==> src/rtl/ttl_nand_share_ctrl.sv <==
// ttl_nand_share_ctrl: round-robin time-sharing of one external NAND gate among REQUESTERS clients
// Ports: Clk/Clear (sync active-high reset); Req per-client level request; A_2D packed operands;
// Gate_Y shared gate output; Gate_A registered gate inputs; Grant one-hot owner; Done one-cycle
// completion pulse; Result per-client captured Gate_Y; Busy high while settling.
module ttl_nand_share_ctrl #(
  parameter int REQUESTERS    = 4,
  parameter int WIDTH_IN      = 3,
  parameter int SETTLE_CYCLES = 2,
  parameter int DELAY_RISE    = 0,
  parameter int DELAY_FALL    = 0
) (
  input  logic                           Clk,
  input  logic                           Clear,
  input  logic [REQUESTERS-1:0]          Req,
  input  logic [REQUESTERS*WIDTH_IN-1:0] A_2D,
  input  logic                           Gate_Y,
  output logic [WIDTH_IN-1:0]            Gate_A,
  output logic [REQUESTERS-1:0]          Grant,
  output logic [REQUESTERS-1:0]          Done,
  output logic [REQUESTERS-1:0]          Result,
  output logic                           Busy
);
  localparam int IW = REQUESTERS > 1 ? $clog2(REQUESTERS) : 1;
  localparam int CW = $clog2(SETTLE_CYCLES + 1);
  typedef enum logic {S_IDLE, S_SETTLE} state_t;
  // Output delays only exist in the behavioural gate model; synthesized outputs are plain registers.
  if (DELAY_RISE < 0 || DELAY_FALL < 0) begin : g_neg_delay
  end
  state_t                r_state, w_next;
  logic [IW-1:0]         r_ptr, r_w, w_win;
  logic [CW-1:0]         r_cnt;
  logic [WIDTH_IN-1:0]   r_gate_a;
  logic [REQUESTERS-1:0] r_grant, r_done, r_result, w_elig;
  logic                  r_busy, w_fire, w_finish;
  // A client finishing this cycle cannot re-win on its still-asserted Req.
  assign w_elig   = Req & ~r_done;
  assign w_fire   = r_state == S_IDLE && |w_elig;
  assign w_finish = r_state == S_SETTLE && r_cnt == '0;
  // Descending scan so the smallest offset from the pointer is the last (winning) assignment.
  always_comb begin
    w_win = '0;
    for (int k = REQUESTERS - 1; k >= 0; k--)
      if (w_elig[(int'(r_ptr) + k) % REQUESTERS]) w_win = IW'((int'(r_ptr) + k) % REQUESTERS);
  end
  always_comb w_next = r_state == S_IDLE ? (w_fire ? S_SETTLE : S_IDLE) : (w_finish ? S_IDLE : S_SETTLE);
  always_ff @(posedge Clk)
    if (Clear) r_state <= S_IDLE;
    else r_state <= w_next;
  always_ff @(posedge Clk) begin
    if (Clear) begin
      r_ptr    <= '0;
      r_w      <= '0;
      r_cnt    <= '0;
      r_gate_a <= '0;
      r_grant  <= '0;
      r_done   <= '0;
      r_result <= '0;
      r_busy   <= 1'b0;
    end else begin
      r_done <= '0;
      if (w_fire) begin
        r_gate_a <= A_2D[w_win*WIDTH_IN +: WIDTH_IN];
        r_grant  <= REQUESTERS'(1) << w_win;
        r_w      <= w_win;
        r_busy   <= 1'b1;
        r_cnt    <= CW'(SETTLE_CYCLES - 1);
      end else if (r_state == S_SETTLE) begin
        if (r_cnt != '0) r_cnt <= r_cnt - 1'b1;
        else begin
          r_result[r_w] <= Gate_Y;
          r_done        <= REQUESTERS'(1) << r_w;
          r_grant       <= '0;
          r_busy        <= 1'b0;
          r_ptr         <= r_w == IW'(REQUESTERS - 1) ? '0 : r_w + 1'b1;
        end
      end
    end
  end
  assign Gate_A = r_gate_a;
  assign Grant  = r_grant;
  assign Done   = r_done;
  assign Result = r_result;
  assign Busy   = r_busy;
endmodule

==> config.mk <==
export PLATFORM = asap7
export DESIGN_NAME = ttl_nand_share_ctrl
export DESIGN_NICKNAME = d
export VERILOG_FILES = /design/src/rtl/ttl_nand_share_ctrl.sv
export SDC_FILE = /design/constraint.sdc
export NUM_CORES = 1
export LEC_CHECK = 0
export ABC_AREA = 0
export BUFFER_PORTS_ARGS = -buffer_cell BUFx2_ASAP7_75t_R
export CORE_MARGIN = 3
export CORE_UTILIZATION = 42
export CORNER = TC
export CTS_CLUSTER_SIZE = 12
export DETAILED_ROUTE_END_ITERATION = 8
export PLACE_DENSITY = 0.71
export SLEW_MARGIN = 15
export SYNTH_ARGS = -nofsm -noshare
export SYNTH_HDL_FRONTEND = slang
export SYNTH_SLANG_ARGS = --single-unit
==> constraint.sdc <==
# times in ps, capacitances in fF
create_clock -name Clk -period 462 [get_ports Clk]
set_clock_uncertainty 15 [all_clocks]
set_input_delay 23.1 -clock Clk [delete_from_list [all_inputs] [get_ports Clk]]
set_output_delay 23.1 -clock Clk [all_outputs]
set_load 1 [all_outputs]
==> impl_results.md, run 1 <==
- Post-route cell area: 23.47 sq um
- Hold Crit Class: primary input to register
- Yosys warns: 1
- Setup TNS: 0 ps
- Hold path startpoint: Clear
- Worst r2r src: Done[0]
- Via count: 1509
- Maximum vdd drop: 1.952 mV
- Ys async rst share: 0%
- Sink Count: 23
- Post-synthesis instance area: around 19 sq um
- Hold Path Depth: 3
- I/O Buffers: 34
- Num rows: 23
- CTS root buf: BUFx2
- Hpwl dp: 374.9 um
- Vias in the first global route: 1467
- Pre-CTS setup slack: 165.7 ps
- Global-route usage over all layers: 3.317%
- Die X: between 10 and 15 um
- Clk pwr share: between 20% and 30%
- Mapped Cells: between 100 and 150
- Critical path required time: 486 ps
- IO Pins: 35
- Arrival time worst endpoint: roughly 360 ps
- Clk buf depth: 2
- Status: finished, final reports clean
- WL per Instance: approximately 1.9 um
- Slew HR: between 70% and 80%
- Detailed Route WL: roughly 460 um
- Worst-Skew Late Latency: between 40 and 50 ps
- Combinational share of power: between 30 and 40%
- Ant diodes: 0
- Switching pwr: about 45 uW
- Flop pwr share: between 40% and 50%
- Final Worst Setup Slack: 128.4 ps
- Yosys reg bits: 23
- FMAX: between 2 and 3 GHz
- Fin crit share: a little over 70%
- Post-synth top area cell: DFFHQNx1
- Seq/Total Area, Yosys: between 30 and 40%
- Postcts setup bufs: 0
- Worst-Margin Slew: about 77 ps
- # setup viols final: 0
- Post_cts resized: 0
- Detail Route Antenna Nets: 0
- Fin. Hold Viols: 0
- Fin crit period: between 300 and 400 ps
- Synth area leaders: DFFHQNx1 (36%), OR3x1 (8.3%), OA21x2 (6.0%)
- Gp weighted congestion: approximately 0.53
- Top-area cell type share of the netlist area: 35.55%
- Setup crit start: Done[0]
- Worst Path Max Fanout: 8
- CTS tree: done
- Synth cell count leaders: DFFHQNx1 (23), INVx1 (23), OR3x1 (18)
- Largest net degree at the start of global routing: 14
- Drt via density: approximately 6.3
- Worst stage delay on the critical path: 77 ps
- Slowest CP cell: DFFHQNx1
- Most used DFF post-synth: DFFHQNx1
- Initial cell density of the core: a little under half
- Final Max Slew Viols: 0
- Avg Cell Area, Syn: about 0.13 sq um
- Crit start category: register
- Placed instance count: roughly 230
- Drt first-iter violations: 40
- Total CTS buffers: 3
- FILL cells: 246
- CP cell instances: AO22x2 > OAI21x1 > AO31x2 > AO211x2 > BUFx2 > AND4x2 > BUFx2
- Final nets: about 210
- Layout area overhead: 24.42%
- Cell depth of the worst flop-to-flop path: 7
- Cell internal pwr: ~100 uW
- First-pass GRT wire length: approximately 690 um
- Pwr/cell area: 6336 mW/mm^2
- Net count after synthesis: about 170
- Placeable Area: between 40 and 50 sq um
- P_leak: ~19 nW
- Remaining global-route overflow: 0
- Switching share of power: around 30%
- Cell variety after synth: 30
- Share of cells above drive strength 1: between 40% and 50%
- Die H: about 13 um
- Area post-placement: between 20 and 25 sq um
- DRC: 0
- Clock slew at reported path FFs: a little under 40 ps
- Unrepaired setup endpoints after global routing: false
- Detailed Routing Iterations Pass 1: 3
- CTS H-tree lvls: 1
- Worst Setup End Kind: register
- Cell Count, Final, Fillers Out: 239
- Max_cap viols: 0
- Setup CP Type: register to register
- Die area: ~160 sq um
- CP most frequent cell: BUFx2
- Hold Buf Count CTS: 10
[stage by stage]
step	hold WS [ps]	util, %	power, mW
2_1_floorplan	3.793	-	0.1054
3_3_place_gp	39.64	54.12	0.1148
3_5_place_dp	40.54	54.12	0.1153
4_1_cts	3.458	56.91	0.1494
5_1_grt	2.319	56.91	0.1533
6_report	2.822	56.91	0.1487
[layout make-up]
| type | count | area, sq um | share of cell area [%] |
|---|---|---|---|
| Sequential cell | 23 | 6.707 | 28.57 |
| Clock buffer | 4 | 0.4228 | 1.801 |
| Timing Repair Buffer | 44 | 3.208 | 13.66 |
| Tap cell | 46 | 1.341 | 5.714 |
| Multi-Input combinational cell | 98 | 10.72 | 45.65 |
| Inverter | 24 | 1.079 | 4.596 |
[layout by cell type, fill, tap and decap left out]
cell	Yosys	routed
AND5x1	5	5
BUFx10	0	1
AO22x2	2	2
AOI211x1	2	2
AND2x2	3	3
OAI21x1	1	1
DFFHQNx1	23	23
AND4x2	5	5
AO31x2	1	1
INVx3	1	1
OA21x2	11	11
BUFx2	3	47
AOI221x1	1	1
OA221x2	1	1
AO221x1	1	1
AOI21x1	1	1
OR3x1	18	18
AO32x1	1	1
AND3x1	3	3
NAND2x1	11	11
OR5x2	2	2
OR4x1	3	3
INVx1	23	23
OA31x2	1	1
OA211x2	7	7
AO211x2	2	2
NOR2x1	11	11
XNOR2x2	1	1
AO21x1	3	3
AND4x1	1	1
[per-layer routing]
| layer | up-vias | global-route usage (%) | wire, um |
|---|---|---|---|
| M6 | 0 | 0 | 0 |
| M5 | 0 | 1.949 | 38 |
| M3 | 72 | 5.711 | 189 |
| M7 | - | 0 | 0 |
| M1 | 624 | - | - |
| M4 | 22 | 1.941 | 51 |
| M2 | 791 | 6.770 | 177 |
[cell families after synthesis]
group / share of synthesized area [%]
DFF: 35.55
buffers and inverters: 7.651
xor gates and xnor gates: 0.8501
AOI/OAI and AO/OA: 24.88
and+or+nand+nor: 31.07
[power by group through the flow]
stage | combinational [mW] | sequential, mW | clock, mW
finish | 0.0450 | 0.0699 | 0.0339
global route | 0.0473 | 0.0702 | 0.0358
CTS | 0.0453 | 0.0699 | 0.0342
detailed placement | 0.0427 | 0.0726 | 0
global placement | 0.0424 | 0.0725 | 0
floorplan | 0.0339 | 0.0715 | 0
[sequential cells by signal (all words and copies together) (netlist names)]
signal and count:
Gate_A 3, r_w 2, Grant 4, Result 4
r_ptr 2, r_state 1, Done 4, Busy 1
r_cnt 2
[worst paths after layout]
check / end / slack (ps)
max: Gate_A[1] / 128
min: r_cnt[0] / 3
max reg2reg: Gate_A[1] / 128
min reg2reg: Busy / 53
[critical path, delay by kind of cell, from the launching register on]
kind,cells,cell delay [ps]
AO/OA/AOI/OAI,4,161
buffers and inverters,2,35
flip-flops,1,77
AND/OR/NAND/NOR,1,34
(Power assumes the default switching activity.)
==> inputs of run 2 (changes only) <==
PLACE_DENSITY = 0.73   (was 0.71)
clock period = 280 ps   (was 462 ps; I/O delays follow)
==> run 2 against run 1 <==
Net effect:
- core utilization is 4.1 points higher
- sequential power is 65% higher
- die area did not move
- flip-flop and latch count unchanged
- design area is 7.2% higher
- sequential share of layout area shrank 1.9 points
- combinational power is 82% higher
- highest routed layer unchanged
==> impl_results.md, run 2 (synthesis gave the netlist of run 1 again) <==
- Detail Route Antenna Nets: 0 (unchanged)
- DRC: 0 (unchanged)
- Gp weighted congestion: 0.5186 (was 0.5251)
- Die X: 12.70 um (unchanged)
- Detailed Route WL: 473 um (was 456 um)
- FMAX: 3.618 GHz (was 2.998 GHz)
- M3 routed WL: 211 um (was 189 um)
- Hold Crit Class: primary input to register (unchanged)
- Setup TNS: 0 ps (unchanged)
- Maximum vdd drop: 3.955 mV (was 1.952 mV)
- Post-route cell area: 25.17 sq um (was 23.47 sq um)
- Critical path required time: 303 ps (was 486 ps)
- Area post-placement: 22.73 sq um (was 22.32 sq um)
- Final nets: 230 (was 213)
- Max layer used: M5 (unchanged)
- Worst stage delay on the critical path: 82 ps (was 77 ps)
- Ant diodes: 0 (unchanged)
- Worst-Skew Late Latency: 50 ps (was 49 ps)
- I/O Buffers: 34 (unchanged)
- Status: finished, final reports clean (unchanged)
- Crit start category: register (unchanged)
- Share of cells above drive strength 1: 49.05% (was 44.04%)
- Sink Count: 23 (unchanged)
- Hpwl dp: 378.4 um (was 374.9 um)
- M2 WL: 166 um (was 177 um)
- Most frequent cells in the layout: BUFx2 (54), INVx1 (23), DFFHQNx1 (22) (was BUFx2 (47), DFFHQNx1 (23), INVx1 (23))
- Cell Count, Final, Fillers Out: 256 (was 239)
- Detailed Routing Iterations Pass 1: 3 (unchanged)
- Commonest non-fill, non-tap cell in the layout: BUFx2 (unchanged)
- Slowest CP cell: DFFHQNx2 (was DFFHQNx1)
- Slew HR: 76.06% (was 76.03%)
- IO Pins: 35 (unchanged)
- Final Hold Slack: 1.254 ps (was 2.822 ps)
- First-pass GRT wire length: 710 um (was 694 um)
- Pwr/cell area: 10920 mW/mm^2 (was 6336 mW/mm^2)
- Max_cap viols: 0 (unchanged)
- Clk buf depth: 2 (unchanged)
- Placed instance count: 229 (was 225)
- Die area: 161.3 sq um (unchanged)
- Clock slew at reported path FFs: 41 ps (was 39 ps)
- P_leak: 21.07 nW (was 18.76 nW)
- Layout area overhead: 33.38% (was 24.42%)
- Placeable Area: 41.25 sq um (unchanged)
- Arrival time worst endpoint: 299 ps (was 357 ps)
- # setup viols final: 0 (unchanged)
- Drt via density: 6.348 (was 6.314)
- CP cell instances: AND4x2 > AO221x1 > OR4x1 > OA21x2 > NOR2x1 (was AO22x2 > OAI21x1 > AO31x2 > AO211x2 > BUFx2 > AND4x2 > BUFx2)
- Die H: 12.70 um (unchanged)
- Total power: 274.7 uW (was 148.7 uW)
- WL per Instance: 1.848 um (was 1.908 um)
- Via count: 1625 (was 1509)
- Worst Path Max Fanout: 6 (was 8)
- CTS H-tree lvls: 1 (unchanged)
- Fin. Hold Viols: 0 (unchanged)
- Worst-Margin Slew: 76.62 ps (was 76.72 ps)
- FILL cells: 218 (was 246)
- Initial cell density of the core: 45.74% (unchanged)
- Fin crit share: 98.72% (was 72.21%)
- Largest net degree at the start of global routing: 15 (was 14)
- CTS tree: done (unchanged)
- Drt first-iter violations: 43 (was 40)
- WL M4: 57 um (was 51 um)
- Delay-heaviest family, CP: simple AND/OR/NAND/NOR gates (was compound AO/OA/AOI/OAI gates)
- Remaining global-route overflow: 0 (unchanged)
- Vias in the first global route: 1479 (was 1467)
- Worst Setup End Kind: register (unchanged)
- Global-route usage over all layers: 3.405% (was 3.317%)
- Setup CP Type: register to register (unchanged)
- Num rows: 23 (unchanged)
- CTS root buf: BUFx2 (unchanged)
- Total CTS buffers: 3 (unchanged)
- Fin crit period: 276.4 ps (was 333.6 ps)
- WP buf/inv: 0 (was 2)
- Final Max Slew Viols: 0 (unchanged)
## run 2: cell count changes in the layout (fill, tap and decap cells not counted), sizes merged
cell	before	now
BUF	48	65
## run 2: layout make-up
cell class	count	area, sq um	area share, %
timing repair buffer	61	4.651	18.48
tap	46	1.341	5.330
clock buffer	4	0.6561	2.607
sequential	23	6.721	26.71
multi-input combinational	98	10.72	42.58
inverter	24	1.079	4.287
## run 2: repair_timing
item / CTS / global route
gates resized for setup: 0 / 1
hold endpoints to repair: 18 / 0
setup buffers: 0 / 6
setup endpoints to repair: 0 / 4
hold buffers: 17 / 0
## run 2: stage by stage
| stage | utilization [%] | worst slack (ps) |
|---|---|---|
| after detailed placement | 55.11 | 3.528 |
| after CTS | 59.70 | 1.027 |
| after global placement | 55.11 | 7.654 |
| after floorplan | - | 6.006 |
| after global routing | 61.01 | -0.2397 |
| final | 61.01 | 3.585 |
## run 2: where the power goes
part / switching [mW] / total, mW / leakage, nW / internal, mW
Combinational: 0.0388 / 0.0818 / 14.9 / 0.0430
Sequential: 0.00671 / 0.115 / 5.20 / 0.108
Clock: 0.0317 / 0.0781 / 0.921 / 0.0464
Total: 0.0772 / 0.275 / 21.1 / 0.197
## run 2: layer usage
metal  global-route usage, %  vias up
M6                         0        0
M1                         -      658
M3                     6.153      113
M2                     6.961      832
M4                     1.796       22
M5                     1.801        0
M7                         0        -
## run 2: worst paths after layout
check | startpoint | endpoint | slack [ps] | cells past startpoint
worst max-delay path | r_ptr[1] | Grant[2] | 4 | 5
worst min-delay path | A_2D[3] | Gate_A[0] | 1 | 4
worst max register to register | r_ptr[1] | Grant[2] | 4 | 5
worst min register to register | r_cnt[1] | r_cnt[1] | 53 | 2
## run 2: tightest hold or removal path, cell delays in order
cell	delay (ps)
BUFx2	15
BUFx2	18
AO211x2	23
AND4x2	17
==> inputs of run 3 (changes only) <==
CORE_UTILIZATION = 49   (was 42)
PLACE_DENSITY = 0.83   (was 0.73)
==> run 3 against run 2 <==
Net effect:
- first-iteration DRC count is 42% higher
- via count is 3.0% lower
- worst hold slack better by 0.42 ps
- core utilization is 5.6 points higher
- largest cell class unchanged
==> impl_results.md, run 3 (synthesis gave the netlist of run 1 again) <==
- Area post-placement: 22.61 sq um (was 22.73 sq um)
- Layout Utilization: 66.59% (was 61.01%)
- Fin. Hold Viols: 0 (unchanged)
- Final Max Slew Viols: 0 (unchanged)
- CTS H-tree lvls: 1 (unchanged)
- CP cell instances: NAND2x1 > OA31x2 > AND4x2 > AO211x2 > AND4x2 (was AND4x2 > AO221x1 > OR4x1 > OA21x2 > NOR2x1)
- M2 WL: 156 um (was 166 um)
- Fin crit period: 276.3 ps (was 276.4 ps)
- IO Pins: 35 (unchanged)
- Worst-Skew Late Latency: 49 ps (was 50 ps)
- FMAX: 3.619 GHz (was 3.618 GHz)
- Pwr/cell area: 9711 mW/mm^2 (was 10920 mW/mm^2)
- Worst Setup End Kind: register (unchanged)
- Sink Count: 23 (unchanged)
- Setup CP Type: register to register (unchanged)
- Vias in the first global route: 1538 (was 1479)
- Via count: 1577 (was 1625)
- M3 routed WL: 218 um (was 211 um)
- Cell Count, Final, Fillers Out: 250 (was 256)
- Detailed Routing Iterations Pass 1: 4 (was 3)
- CTS tree: done (unchanged)
- Largest net degree at the start of global routing: 13 (was 15)
- Switching share of power: 31.14% (was 28.11%)
- Worst stage delay on the critical path: 69 ps (was 82 ps)
- Global-route usage over all layers: 3.820% (was 3.405%)
- Clk buf depth: 2 (unchanged)
- Detailed Route WL: 479 um (was 473 um)
- Setup crit start: Done[2] (was r_ptr[1])
- Die X: 12.21 um (was 12.70 um)
- Clk pwr share: 18.2% (was 28.4%)
- First-pass GRT wire length: 738 um (was 710 um)
- CTS root buf: BUFx2 (unchanged)
- Placed instance count: 227 (was 229)
- Hold path startpoint: Clear (was A_2D[3])
- Arrival time worst endpoint: 299 ps (about the same)
- Maximum vdd drop: 3.104 mV (was 3.955 mV)
- Placeable Area: 36.57 sq um (was 41.25 sq um)
- Drt via density: 6.308 (was 6.348)
- P_leak: 20.01 nW (was 21.07 nW)
- Cell internal pwr: 162.8 uW (was 197.5 uW)
- WP buf/inv: 0 (unchanged)
- Hpwl dp: 367.7 um (was 378.4 um)
- Max_cap viols: 0 (unchanged)
- Layout area overhead: 29.05% (was 33.38%)
- Pre-CTS setup slack: 3.618 ps (was 3.528 ps)
- Critical path required time: 303 ps (about the same)
- Combinational share of power: 33.2% (was 29.8%)
- WL M4: 51 um (was 57 um)
- Worst r2r src: Done[2] (was r_ptr[1])
- I/O Buffers: 34 (unchanged)
- Slowest CP cell: DFFHQNx1 (was DFFHQNx2)
- Initial cell density of the core: 51.60% (was 45.74%)
- Switching pwr: 73.62 uW (was 77.23 uW)
- Setup TNS: 0 ps (unchanged)
- # setup viols final: 0 (unchanged)
- Total power: 236.5 uW (was 274.7 uW)
- Commonest non-fill, non-tap cell in the layout: BUFx2 (unchanged)
- Post-route cell area: 24.35 sq um (was 25.17 sq um)
- Worst Path Max Fanout: 5 (was 6)
- Delay-heaviest family, CP: simple AND/OR/NAND/NOR gates (unchanged)
- Detail Route Antenna Nets: 0 (unchanged)
- Share of cells above drive strength 1: 48.06% (was 49.05%)
- Gp weighted congestion: 0.4956 (was 0.5186)
- Final Hold Slack: 1.675 ps (was 1.254 ps)
- WL per Instance: 1.916 um (was 1.848 um)
- Clock slew at reported path FFs: 36 ps (was 41 ps)
- Most frequent cells in the layout: BUFx2 (54), INVx1 (23), DFFHQNx1 (22) (unchanged)
- Num rows: 22 (was 23)
- CP most frequent cell: AND4x2
- Worst-Margin Slew: 79.33 ps (was 76.62 ps)
- Hold Crit Class: primary input to register (unchanged)
- Status: finished, final reports clean (unchanged)
- Slew HR: 75.21% (was 76.06%)
- Die H: 12.21 um (was 12.70 um)
- Final Worst Setup Slack: 3.675 ps (was 3.585 ps)
- DRC: 0 (unchanged)
- Ant diodes: 0 (unchanged)
- Remaining global-route overflow: 0 (unchanged)
- Total CTS buffers: 3 (unchanged)
- Drt first-iter violations: 61 (was 43)
- Die area: 149.0 sq um (was 161.3 sq um)
- Crit start category: register (unchanged)
- Final nets: 226 (was 230)
- Flop pwr share: 48.6% (was 41.8%)
- Fin crit share: 98.69% (was 98.72%)
[run 3: cell types whose count changed in the layout (fill, tap and decap cells not counted)]
cell	delta
BUFx24	-1
BUFx3	-2
BUFx6f	-1
[run 3: routing by layer]
layer	share of wire [%]	track usage, %	vias to the layer above
M3	46	7.134	97
M5	11	2.757	0
M7	0	0	-
M1	-	-	650
M6	0	0	0
M4	11	1.594	28
M2	33	7.296	802
[run 3: path summary, 6_finish.rpt]
path / cells after the start / slack [ps] / end
hold / removal: 4 / 2 / Done[3]
setup / recovery: 5 / 4 / Gate_A[0]
hold reg to reg: 2 / 54 / r_cnt[1]
setup reg to reg: 5 / 4 / Gate_A[0]
[run 3: timing repair]
action	CTS	global route
hold buffers	16	0
endpoints found under the hold margin	18	0
endpoints found under the setup margin	0	4
resized for setup	0	1
setup buffers	0	3
[run 3: worst reg2reg max path: stages (launching register included)]
cell      delay (ps)
DFFHQNx1          69
NAND2x1           31
OA31x2            39
AND4x2            46
AO211x2           31
AND4x2            35
[run 3: area by class of cell]
cell class / instances / area, sq um
sequential: 23 / 6.721
inverter: 24 / 1.079
multi-input combinational: 98 / 10.72
timing repair buffer: 57 / 4.257
clock buffer: 4 / 0.2916
fill: 196 / 12.22
tap: 44 / 1.283
[run 3: power groups by stage]
stage / registers, mW / logic, mW / clock network, mW
floorplan: 0.118 / 0.0559 / 0
global placement: 0.119 / 0.0727 / 0
detailed placement: 0.119 / 0.0733 / 0
CTS: 0.115 / 0.0776 / 0.0437
global route: 0.115 / 0.0822 / 0.0457
finish: 0.115 / 0.0785 / 0.0431
